`src/rtl/hazard_fwd_ctrl.sv`:
```
// rtl/hazard_fwd_ctrl.sv - ID-stage hazard detection, stall/flush and operand forwarding selects
// Optional stall statistics counter enabled by defining HFC_STATS_EN.
module hazard_fwd_ctrl #(
    parameter int REG_BITS = 5,
    parameter int CNT_W    = 32
) (
    input  logic                i_clk,
    input  logic                i_reset,
    input  logic [REG_BITS-1:0] i_id_rs,
    input  logic [REG_BITS-1:0] i_id_rt,
    input  logic                i_id_uses_rt,
    input  logic                i_id_branch,
    input  logic                i_id_branch_taken,
    input  logic [REG_BITS-1:0] i_ex_rd,
    input  logic                i_ex_regwrite,
    input  logic                i_ex_memread,
    input  logic [REG_BITS-1:0] i_mem_rd,
    input  logic                i_mem_regwrite,
    input  logic                i_mem_memread,
    output logic                o_stall,
    output logic                o_flush_ifid,
    output logic [1:0]          o_ex_fwd_a,
    output logic [1:0]          o_ex_fwd_b,
    output logic                o_id_fwd_a,
    output logic                o_id_fwd_b
`ifdef HFC_STATS_EN
    ,
    output logic [CNT_W-1:0]    o_stall_count
`endif
);

    typedef enum logic {ST_RUN = 1'b0, ST_LDBR = 1'b1} state_t;

    state_t r_state;
    state_t w_state_nxt;

    logic w_ex_wr_rs, w_ex_wr_rt, w_mem_wr_rs, w_mem_wr_rt;
    logic w_load_use, w_br_alu, w_br_mem_load, w_br_ex_load;
    logic w_run_stall;
    logic [1:0] r_ex_fwd_a, r_ex_fwd_b;
    logic [1:0] w_fwd_a_nxt, w_fwd_b_nxt;

    // Register 0 is hardwired, so a write to it never creates a dependency.
    assign w_ex_wr_rs  = i_ex_regwrite  && (i_ex_rd  == i_id_rs) && (i_id_rs != '0);
    assign w_ex_wr_rt  = i_ex_regwrite  && (i_ex_rd  == i_id_rt) && (i_id_rt != '0);
    assign w_mem_wr_rs = i_mem_regwrite && (i_mem_rd == i_id_rs) && (i_id_rs != '0);
    assign w_mem_wr_rt = i_mem_regwrite && (i_mem_rd == i_id_rt) && (i_id_rt != '0);

    assign w_load_use    = i_ex_memread && (w_ex_wr_rs || (i_id_uses_rt && w_ex_wr_rt));
    assign w_br_alu      = i_id_branch && !i_ex_memread && (w_ex_wr_rs || w_ex_wr_rt);
    assign w_br_mem_load = i_id_branch && i_mem_memread && (w_mem_wr_rs || w_mem_wr_rt);
    assign w_br_ex_load  = i_id_branch && i_ex_memread && (w_ex_wr_rs || w_ex_wr_rt);
    assign w_run_stall   = w_load_use || w_br_alu || w_br_mem_load || w_br_ex_load;

    always_ff @(posedge i_clk or posedge i_reset) begin
        if (i_reset) begin
            r_state <= ST_RUN;
        end else begin
            r_state <= w_state_nxt;
        end
    end

    always_comb begin
        w_state_nxt = ST_RUN;
        case (r_state)
            ST_RUN:  w_state_nxt = w_br_ex_load ? ST_LDBR : ST_RUN;
            ST_LDBR: w_state_nxt = ST_RUN;
            default: w_state_nxt = ST_RUN;
        endcase
    end

    always_comb begin
        o_stall = 1'b0;
        case (r_state)
            ST_RUN:  o_stall = w_run_stall;
            ST_LDBR: o_stall = 1'b1;
            default: o_stall = 1'b0;
        endcase
    end

    assign o_flush_ifid = i_id_branch && i_id_branch_taken && !o_stall;
    assign o_id_fwd_a   = i_id_branch && w_mem_wr_rs && !i_mem_memread;
    assign o_id_fwd_b   = i_id_branch && w_mem_wr_rt && !i_mem_memread;

    // A load in EX cannot supply 10; the load-use stall turns that case into a bubble.
    always_comb begin
        w_fwd_a_nxt = 2'b00;
        w_fwd_b_nxt = 2'b00;
        if (!o_stall) begin
            if (w_ex_wr_rs && !i_ex_memread) begin
                w_fwd_a_nxt = 2'b10;
            end else if (w_mem_wr_rs) begin
                w_fwd_a_nxt = 2'b01;
            end
            if (i_id_uses_rt) begin
                if (w_ex_wr_rt && !i_ex_memread) begin
                    w_fwd_b_nxt = 2'b10;
                end else if (w_mem_wr_rt) begin
                    w_fwd_b_nxt = 2'b01;
                end
            end
        end
    end

    always_ff @(posedge i_clk or posedge i_reset) begin
        if (i_reset) begin
            r_ex_fwd_a <= 2'b00;
            r_ex_fwd_b <= 2'b00;
        end else begin
            r_ex_fwd_a <= w_fwd_a_nxt;
            r_ex_fwd_b <= w_fwd_b_nxt;
        end
    end

    assign o_ex_fwd_a = r_ex_fwd_a;
    assign o_ex_fwd_b = r_ex_fwd_b;

`ifdef HFC_STATS_EN
    logic [CNT_W-1:0] r_stall_count;

    always_ff @(posedge i_clk or posedge i_reset) begin
        if (i_reset) begin
            r_stall_count <= '0;
        end else if (o_stall && (r_stall_count != '1)) begin
            r_stall_count <= r_stall_count + CNT_W'(1);
        end
    end

    assign o_stall_count = r_stall_count;
`endif

endmodule

```
`config.mk`:
```
export PLATFORM = asap7
export DESIGN_NAME = hazard_fwd_ctrl
export DESIGN_NICKNAME = d
export VERILOG_FILES = /design/src/rtl/hazard_fwd_ctrl.sv
export SDC_FILE = /design/constraint.sdc
export NUM_CORES = 1
export LEC_CHECK = 0
export BUFFER_PORTS_ARGS = -buffer_cell BUFx2_ASAP7_75t_R
export CORE_MARGIN = 2.5
export CORE_UTILIZATION = 44
export CORNER = WC
export CTS_BUF_LIST = BUFx4_ASAP7_75t_R BUFx8_ASAP7_75t_R
export CTS_CLUSTER_SIZE = 8
export DETAILED_ROUTE_END_ITERATION = 16
export GPL_TIMING_DRIVEN = 0
export PLACE_DENSITY = 0.91
export SETUP_SLACK_MARGIN = 5.0
export SYNTH_ARGS = -nofsm -noshare
export SYNTH_HDL_FRONTEND = slang
export SYNTH_SLANG_ARGS = --single-unit
```
`constraint.sdc`:
```
# times in ps, capacitances in fF
create_clock -name i_clk -period 311 [get_ports i_clk]
set_clock_uncertainty 15 [all_clocks]
set_input_delay 31.1 -clock i_clk [delete_from_list [all_inputs] [get_ports i_clk]]
set_output_delay 31.1 -clock i_clk [all_outputs]
set_load 0.5 [all_outputs]
```
==> results of run 1 <==
==> layout make-up <==
cell class	count	area share, %
Multi-Input combinational cell	57	42.1
Timing Repair Buffer	57	36.4
Sequential cell	5	10.6
Tap cell	32	5.22
Clock buffer	4	2.28
Inverter	9	2.20
Tie cell	5	1.22
==> stage by stage <==
| step | hold slack [ps] | cells | TNS (ps) |
|---|---|---|---|
| finish | 6.34 | 169 | -368 |
| global placement | 32.4 | 144 | -553 |
| global route | 8.92 | 169 | -392 |
| floorplan | 3.59 | 76 | -155 |
| detailed placement | 34.8 | 144 | -608 |
| CTS | 2.85 | 166 | -285 |
==> placed cells by master (no fill, tap or decap), types with 3 or more instances in the layout <==
cell and count:
BUFx2 30, TIEHIx1 5, BUFx4 4, BUFx3 11, INVx1 9, BUFx12f 9
NAND3x1 3, OR5x1 4, NAND2x1 3, BUFx6f 6, AND5x1 4, AND2x2 4
XOR2x2 7, XNOR2x2 13, DFFASRHQNx1 5
==> worst max-delay path: stages <==
cell and delay, ps:
BUFx12f 20, OR5x1 86, NAND3x1 34, BUFx3 36, NOR2x1 21, OAI21x1 26
AND5x1 64, BUFx3 28
==> power breakdown <==
group / switching, mW / leakage, nW / internal (mW) / total [mW]
clock network: 0.00588 / 6.60 / 0.0179 / 0.0237
logic: 0.0127 / 223 / 0.0237 / 0.0367
registers: 0.000106 / 9.00 / 0.00842 / 0.00854
total: 0.0187 / 239 / 0.0500 / 0.0689
==> Yosys cell counts, drive strengths merged <==
| cell | count | area share [%] |
|---|---|---|
| NAND3 | 3 | 5.1 |
| INV | 9 | 4.1 |
| TIEHI | 1 | 0.46 |
| OR3 | 1 | 0.92 |
| AND2 | 5 | 4.6 |
| AND5 | 5 | 6.1 |
| OAI21 | 1 | 1.2 |
| NAND2 | 3 | 2.8 |
| OA21 | 2 | 2.1 |
| XNOR2 | 13 | 22 |
| OR2 | 1 | 0.92 |
| OR5 | 4 | 4.9 |
| AOI22 | 1 | 1.5 |
| AND3 | 2 | 1.8 |
| AND4 | 2 | 2.3 |
| OA33 | 1 | 1.5 |
| OR4 | 2 | 2.1 |
| NOR2 | 4 | 3.7 |
| DFFASRHQN | 5 | 20 |
| XOR2 | 7 | 12 |
==> worst max-delay path by stage <==
stage	startpoint	endpoint	slack [ps]
after global placement	i_id_rt[1]	o_flush_ifid	-110
after detailed placement	i_id_rt[1]	o_flush_ifid	-118
final	i_id_rt[4]	o_flush_ifid	-83
after global routing	i_id_rt[4]	o_flush_ifid	-87
after CTS	i_id_rs[4]	o_flush_ifid	-75
after floorplan	i_id_rt[1]	o_ex_fwd_a[0]	-37
==> logic make-up (layout without fill, tap and decap cells) <==
group                     after synthesis  count (layout)  synth area share [%]
AOI/OAI and AO/OA                       5               5                  6.44
xor gates and xnor gates               20              20                  33.7
buffers and inverters                   9              70                  4.14
DFF                                     5               5                  19.9
other                                   1               5                 0.460
and+or+nand+nor                        32              32                  35.3
==> routing by layer <==
metal | GRT usage, % | wire length, um | part of all wire [%]
M7 | 0 | 0 | 0
M5 | 3.49 | 30 | 7.8
M2 | 6.72 | 120 | 31
M6 | 0 | 0 | 0
M3 | 9.19 | 186 | 48
M4 | 2.73 | 49 | 13
==> state kept, by name (all words and copies together) (netlist names) <==
| name | count |
|---|---|
| o_ex_fwd_b | 2 |
| r_state | 1 |
| o_ex_fwd_a | 2 |
==> repair_timing <==
item,in CTS,in global routing
endpoints found under the hold margin,6,0
gates resized for setup,58,9
setup buffers,15,3
pin swaps,21,7
setup endpoints to repair,8,9
hold buffers,3,0
==> metrics.md, run 1 <==
| Metric | Value |
|---|---|
| Status | complete, but fails checks |
| Failing checks | setup timing |
| Crit. End Element | output port |
| Antenna-violating nets left | 0 |
| #FFs+latches synth | 5 |
| Worst slew pin tran | 102 ps |
| WHS Endpoint | o_ex_fwd_a[1] |
| Layout area overhead | 88.0% |
| Worst hold stages | 3 |
| Routability cong. | 0.533 |
| Vias | 1015 |
| Cells after Synth | 72 |
| Utilization after layout | 90.1% |
| Starting Density | 47.9% |
| P per Cell Area | 3860 nW/um^2 |
| Reg2Reg Depth | 2 |
| DIE WIDTH | 9.65 um |
| Vias per cell | 6.01 |
| Layout fillers | 64 |
| Slew HR | 68.0% |
| Syn avg cell area | 0.132 sq um |
| Max VDD drop | 0.00249 V |
| Total Routing Usage GR | 4.49% |
| RSZ-0062 raised after global routing | true |
| Footprint of the multi-input gates | 7.52 sq um |
| Leakage | 239 nW |
| Pre-CTS setup slack | -118 ps |
| Max clock buf depth | 2 |
| Cell area after synthesis | 9.51 sq um |
| Worst EP arrival | 348 ps |
| CTS tree | built |
| Post-synthesis sequential area ratio | 19.9% |
| Worst-path maximum fanout | 3 |
| Final instance area | 17.9 sq um |
| Total Wirelength | 386 um |
| First-pass GRT wire length | 515 um |
| Clk pin slew, worst setup/hold paths | 17 ps |
| HP Class | in -> reg |
| DR WL/cell | 2.28 um |
| Min cycle time layout | 394 ps |
| Start point of the worst min-delay path | i_ex_memread |
| DPL Wire Length | 257 um |
| IO Pins | 37 |
| Detailed Routing Iterations Pass 1 | 2 |
| Vias in the first global route | 1052 |
| Crit Path Category | in -> out |
| Total die area | 93.1 sq um |
| Synth cell types | 21 |
| CTS H-tree lvls | 1 |
| CTS Root Cell | BUFx4 |
| Core region area | 19.8 sq um |
| Nets@finish | 167 |
| Share of cells above drive strength 1 | 68.6% |
| Critical R2R Capture | o_ex_fwd_b[0] |
| Synth warnings | 1 |
| Global route overflow | 0 |
| Row count | 16 |
| CP required | 265 ps |
| Max-slew violations | 0 |
| Final hold viol count | 0 |
| Setup violations, final | 9 |
| CTS Buf Count | 3 |
| Max Cap Violations | 0 |
| Crit start category | input pin |
| Power consumption | 0.0689 mW |
| Die H | 9.65 um |
| Placed inst area | 13.2 sq um |
| Buffers on Ports | 36 |
| Final Cycle Share | 127% |
| Clk sinks | 5 |
| R2R Setup Slk | 49 ps |
| Critical R2R Launch | r_state |
| Worst skew pair latency | 64 ps |
| Setup WS post-layout | -83.4 ps |
| Diodes inserted | 0 |
| DR iter-0 viols | 23 |
| Drt drc | 0 |
| Reg area | 1.90 sq um |
| Max Clk Rate | 2540 MHz |
| Largest net degree at the start of global routing | 8 |
Power figures use the tool's default switching activity.
==> inputs of run 2 (changes only) <==
Settings changed: CORE_UTILIZATION 44 to 48, PLACE_DENSITY 0.91 to 0.93.
Clock period 311 ps to 440 ps, I/O delays scaled along.
==> run 2 against run 1 <==
  * The flow now finishes without violations
  * Sequential cell count stayed put
  * Combinational power is 52% lower
  * Global-route usage is 0.65 points lower
  * Count of clock-buffer cells in the layout stayed put
  * Critical path depth is 1 lower
  * Sequential power is 29% lower
  * Sequential share of layout area is 2.8 points higher
  * Die area is 4.1% lower
  * Largest cell class unchanged
  * Largest power group unchanged
  * Highest routed layer unchanged
==> metrics.md, run 2 (same netlist as run 1, synthesis figures left out) <==
| Metric | Value |
|---|---|
| Clk pin slew, worst setup/hold paths | 17 ps (about the same) |
| RSZ-0062 raised after global routing | true |
| Crit start category | input pin |
| Routed wl M3 | 111 um (-40%) |
| Inst Count DP | 142 (-1.4%) |
| Critical R2R Launch | r_state |
| Final hold viol count | 0 (unchanged) |
| HP Class | in -> reg |
| Worst-path maximum fanout | 3 (unchanged) |
| First-pass GRT wire length | 425 um (-17%) |
| Crit. End Element | output port |
| DR WL/cell | 1.80 um (-21%) |
| Final Cycle Share | 97.1% |
| Share of cells above drive strength 1 | 62.6% (-6.0 points) |
| Starting Density | 53.7% (+5.7 points) |
| R2R Setup Slk | 179 ps (+130 ps) |
| Largest net degree at the start of global routing | 8 (unchanged) |
| Row count | 15 (-1) |
| IO Pins | 37 (unchanged) |
| Worst skew pair latency | 64 ps (about the same) |
| Min cycle time layout | 427 ps |
| Clk sinks | 5 (unchanged) |
| Total Wirelength | 276 um (-28%) |
| Commonest non-fill, non-tap cell in the layout | BUFx2 |
| Hold slack final | 2.91 ps (-3.44 ps) |
| Max Clk Rate | 2340 MHz |
| Pint | 0.0290 mW (-42%) |
| Start point of the worst min-delay path | i_ex_memread |
| Routability cong. | 0.501 (-5.9%) |
| Combinational fraction of design power | 43.4% (-9.8 points) |
| CTS resizes | 0 (-100%) |
| Crit Path Category | in -> out |
| M4 wire len | 44 um (-10%) |
| Drt drc | 0 (unchanged) |
| Status | finished, final reports clean |
| Vias in the first global route | 896 (-15%) |
| Wl on M2 | 88 um (-27%) |
| Diodes inserted | 0 (unchanged) |
| P per Cell Area | 2880 nW/um^2 (-25%) |
| DPL Wire Length | 242 um (-5.5%) |
| Total die area | 89.3 sq um (-4.1%) |
| Max clock buf depth | 2 (unchanged) |
| Worst Setup SP | i_id_rt[4] |
| Power share of the clock group | 41.8% (+7.4 points) |
| CTS H-tree lvls | 1 (unchanged) |
| Buffers on Ports | 36 (unchanged) |
| Layout area overhead | 48.5% |
| Most frequent cells in the layout | BUFx2 (42), XNOR2x2 (13), INVx1 (9), XOR2x2 (7) |
| Setup violations, final | 0 (-9) |
| Seq pwr share | 14.8% (+2.4 points) |
| Global route overflow | 0 (unchanged) |
| Worst slew pin tran | 102 ps (-0.0496 ps) |
| Vias | 845 (-17%) |
| CP required | 381 ps (+116 ps) |
| Non-Filler Instances | 153 (-9.5%) |
| DIE WIDTH | 9.45 um (-2.1%) |
| Max-slew violations | 0 (unchanged) |
| Detailed Routing Iterations Pass 1 | 3 (+1) |
| Leakage | 152 nW (-36%) |
| Max VDD drop | 0.00111 V (-55%) |
| Core region area | 17.7 sq um (-11%) |
| Sw frac | 28.2% (+1.1 points) |
| CTS tree | built |
| Vias per cell | 5.52 (-8.0%) |
| Worst EP arrival | 368 ps (+20 ps) |
| Antenna-violating nets left | 0 (unchanged) |
| Slew HR | 68.0% (about the same) |
| CTS Buf Count | 3 (unchanged) |
| CTS Root Cell | BUFx4 |
| Max Cap Violations | 0 (unchanged) |
| Die H | 9.45 um (-2.1%) |
| Total Routing Usage GR | 3.85% (-0.65 points) |
| Nets@finish | 153 (-8.4%) |
| DR iter-0 viols | 11 (-52%) |
| Net switching power | 0.0115 mW (-39%) |
==> run 2: layer usage <==
layer / global-route usage (%) / part of all wire, % / vias up
M7: 0 / 0 / -
M6: 0 / 0 / 0
M5: 3.55 / 12 / 0
M4: 3.15 / 16 / 16
M3: 6.72 / 40 / 54
M2: 5.87 / 32 / 423
M1: - / - / 352
==> run 2: layout make-up <==
type,count,area [sq um]
sequential,5,1.90
tie,5,0.219
timing repair buffer,43,3.15
tap,30,0.875
multi-input combinational,57,7.17
fill,89,3.60
clock buffer,4,0.408
inverter,9,0.394
==> run 2: final timing paths <==
kind,end,cells after the start
max,o_flush_ifid,7
min,r_state,3
max reg2reg,o_ex_fwd_b[0],2
min reg2reg,o_ex_fwd_a[1],1
max in group asynchronous,o_ex_fwd_a[0],3
min in group asynchronous,r_state,3
==> run 2: power groups by stage <==
stage / clock network [mW] / logic [mW] / registers [mW]
after floorplan: 0 / 0.0106 / 0.00614
after global placement: 0 / 0.0166 / 0.00615
after detailed placement: 0 / 0.0169 / 0.00615
after CTS: 0.0170 / 0.0175 / 0.00603
after global routing: 0.0175 / 0.0184 / 0.00604
final: 0.0170 / 0.0176 / 0.00603
==> run 2: per-stage QoR <==
step	util [%]	cell area (sq um)	setup slack [ps]	TNS, ps	total power, mW
after floorplan	-	9.68	69.2	0	0.0168
after global placement	74.4	13.2	-6.12	-6.12	0.0228
after detailed placement	74.4	13.2	-9.89	-9.89	0.0230
after CTS	79.3	14.0	8.94	0	0.0405
after global routing	79.7	14.1	3.55	0	0.0420
final	79.7	14.1	12.8	0	0.0407
==> run 2: critical path, cell delays in order <==
cell and delay [ps]:
BUFx2 29, OR5x1 85, NAND3x1 38, OA33x2 47
OA21x2 33, AND5x1 61, BUFx2 30
==> run 2: timing repair <==
item | CTS | global route
hold buffers | 1 | 0
hold endpoints to repair | 5 | 0
setup endpoints to repair | 1 | 2
pin swaps | 4 | 3
setup buffers | 5 | 1
==> inputs of run 3 (changes only) <==
Settings changed: CORE_ASPECT_RATIO from default to 0.9, GPL_TIMING_DRIVEN 0 to default.
==> run 3 against run 2 <==
  * The flow now finishes with violations (setup timing)
  * Cell count is the same
  * Critical path depth grew 2
  * Global-route usage grew 0.11 points
  * Register-to-register slack lost 5 ps
  * Power grew 5.5%
  * Combinational power grew 14%
  * Count of clock-buffer cells in the layout is the same
  * Sequential cell count is the same
  * First-iteration DRC count shrank 18%
==> metrics.md, run 3 (same netlist as run 1, synthesis figures left out) <==
| Metric | Value |
|---|---|
| Status | complete, but fails checks |
| Failing checks | setup timing |
| Min cycle time layout | 441 ps (+13.3 ps) |
| Vias in the first global route | 907 (+1.2%) |
| Vias | 940 (+11%) |
| CTS tree | built |
| Starting Density | 54.2% (+0.49 points) |
| First-pass GRT wire length | 438 um (+3.1%) |
| R2R Setup Slk | 174 ps (-5 ps) |
| Layout fillers | 77 (-13%) |
| Buffers on Ports | 36 (unchanged) |
| DIE WIDTH | 9.69 um (+2.5%) |
| Worst-path maximum fanout | 4 (+1) |
| Start point of the worst min-delay path | i_ex_memread |
| Reg2Reg Depth | 2 (unchanged) |
| Most frequent cells in the layout | BUFx2 (34), XNOR2x2 (13), INVx1 (9), XOR2x2 (7), BUFx3 (7) |
| Max Clk Rate | 2270 MHz (-3.0%) |
| Slew HR | 67.0% (-1.1 points) |
| DR WL/cell | 2.20 um (+22%) |
| Worst skew pair latency | 64 ps (about the same) |
| Max Cap Violations | 0 (unchanged) |
| Commonest non-fill, non-tap cell in the layout | BUFx2 |
| HP Class | in -> reg |
| Total Routing Usage GR | 3.96% (+0.11 points) |
| Drt drc | 0 (unchanged) |
| CTS Root Cell | BUFx4 |
| Crit Path Category | in -> out |
| Setup violations, final | 1 (+1) |
| Worst hold stages | 3 (unchanged) |
| Row count | 14 (-1) |
| Worst EP arrival | 382 ps (+13 ps) |
| Setup WS post-layout | -0.544 ps (-13.3 ps) |
| Global route overflow | 0 (unchanged) |
| Critical R2R Capture | o_ex_fwd_b[0] |
| CP required | 381 ps (about the same) |
| CTS Buf Count | 3 (unchanged) |
| Placed inst area | 13.5 sq um (+2.3%) |
| Clk sinks | 5 (unchanged) |
| WHS Endpoint | r_state |
| CP max stage delay | 66 ps (-19 ps) |
| Layout area overhead | 57.1% |
| Worst slew pin tran | 106 ps (+3.46 ps) |
| Antenna-violating nets left | 0 (unchanged) |
| Nets@finish | 155 (+1.3%) |
| IO Pins | 37 (unchanged) |
| Crit-path cells | BUFx3 -> BUFx2 -> XNOR2x2 -> AND5x1 -> AOI22x1 -> OA21x2 -> BUFx2 -> NAND3x1 -> BUFx3 |
| Core region area | 17.6 sq um (-0.91%) |
| Max VDD drop | 0.00146 V (+31%) |
| Critical R2R Launch | r_state |
| P per Cell Area | 2870 nW/um^2 (-0.28%) |
| Die H | 9.22 um (-2.4%) |
| Total Wirelength | 336 um (+22%) |
| Largest net degree at the start of global routing | 8 (unchanged) |
| Utilization after layout | 85.0% (+5.4 points) |
| Non-Filler Instances | 153 (unchanged) |
| DPL Wire Length | 268 um (+10%) |
| Crit start category | input pin |
| Routability cong. | 0.504 (+0.46%) |
| Crit-path slowest cell | AND5x1 |
| Diodes inserted | 0 (unchanged) |
| Max clock buf depth | 2 (unchanged) |
| Inst Count DP | 145 (+2.1%) |
| Share of cells above drive strength 1 | 64.0% (+1.4 points) |
| Clk pin slew, worst setup/hold paths | 16 ps (about the same) |
| DR iter-0 viols | 9 (-2) |
| Total die area | 89.4 sq um (about the same) |
| Final hold viol count | 0 (unchanged) |
| Vias per cell | 6.14 (+11%) |
| Final Cycle Share | 100% (+3.0 points) |
| Detailed Routing Iterations Pass 1 | 2 (-1) |
| Final instance area | 14.9 sq um (+5.8%) |
| CTS H-tree lvls | 1 (unchanged) |
| Crit. End Element | output port |
| Max-slew violations | 0 (unchanged) |
| RSZ-0062 raised after global routing | true |
| Leakage | 170 nW (+11%) |
-- run 3: changes by cell type in the layout (fill, tap and decap cells not counted), sizes merged --
cell  delta
BUF      +2
-- run 3: layout make-up --
cell class                 count  area [sq um]  share of cell area, %
clock buffer                   4         0.408                   2.73
inverter                       9         0.394                   2.64
tap                           28         0.816                   5.47
tie                            5         0.219                   1.46
timing repair buffer          45          3.85                   25.8
multi-input combinational     57          7.35                   49.2
sequential                     5          1.90                   12.7
-- run 3: worst max-delay path by stage --
stage / endpoint / cells after the start / from / slack, ps
after floorplan: o_flush_ifid / 5 / i_id_rt[4] / 69
after global placement: o_flush_ifid / 7 / i_id_rs[4] / 10
after detailed placement: o_flush_ifid / 7 / i_id_rt[3] / 3
after CTS: o_flush_ifid / 7 / i_id_rs[4] / 5
after global routing: o_stall / 9 / i_id_rt[4] / -10
final: o_stall / 9 / i_id_rt[4] / -0.5
-- run 3: where the power goes --
group / internal (mW) / total, mW / switching, mW
clock: 0.0126 / 0.0169 / 0.00425
sequential: 0.00595 / 0.00604 / 0.0000778
combinational: 0.0121 / 0.0200 / 0.00776
-- run 3: critical path: cells and delay by family --
kind | cells | cell delay, ps
XOR/XNOR | 1 | 45
AND/OR/NAND/NOR | 2 | 89
AO/OA/AOI/OAI | 2 | 78
buffers and inverters | 4 | 123
-- run 3: repair_timing --
action | CTS | global route
endpoints found under the setup margin | 2 | 2
setup buffers | 0 | 3
hold endpoints to repair | 5 | 0
hold buffers | 1 | 0
pin swaps | 4 | 10
gates resized for setup | 3 | 17
-- run 3: routing by layer --
metal  up-vias  wire length (um)  GRT usage (%)
M1         356                 -              -
M2         481                97           5.73
M3          78               152           7.05
M4          25                47           3.12
M5           0                39           3.95
M6           0                 0              0
M7           -                 0              0
-- run 3: stage by stage --
step                      setup TNS (ps)  total power, mW  worst slack [ps]  hold WS (ps)
after floorplan                        0           0.0168              69.2          16.5
after global placement                 0           0.0234              10.0          46.0
after detailed placement               0           0.0237              2.67          47.3
after CTS                              0           0.0407              5.11          2.51
after global routing               -13.5           0.0443             -9.98          4.56
final                             -0.544           0.0429            -0.544          3.88
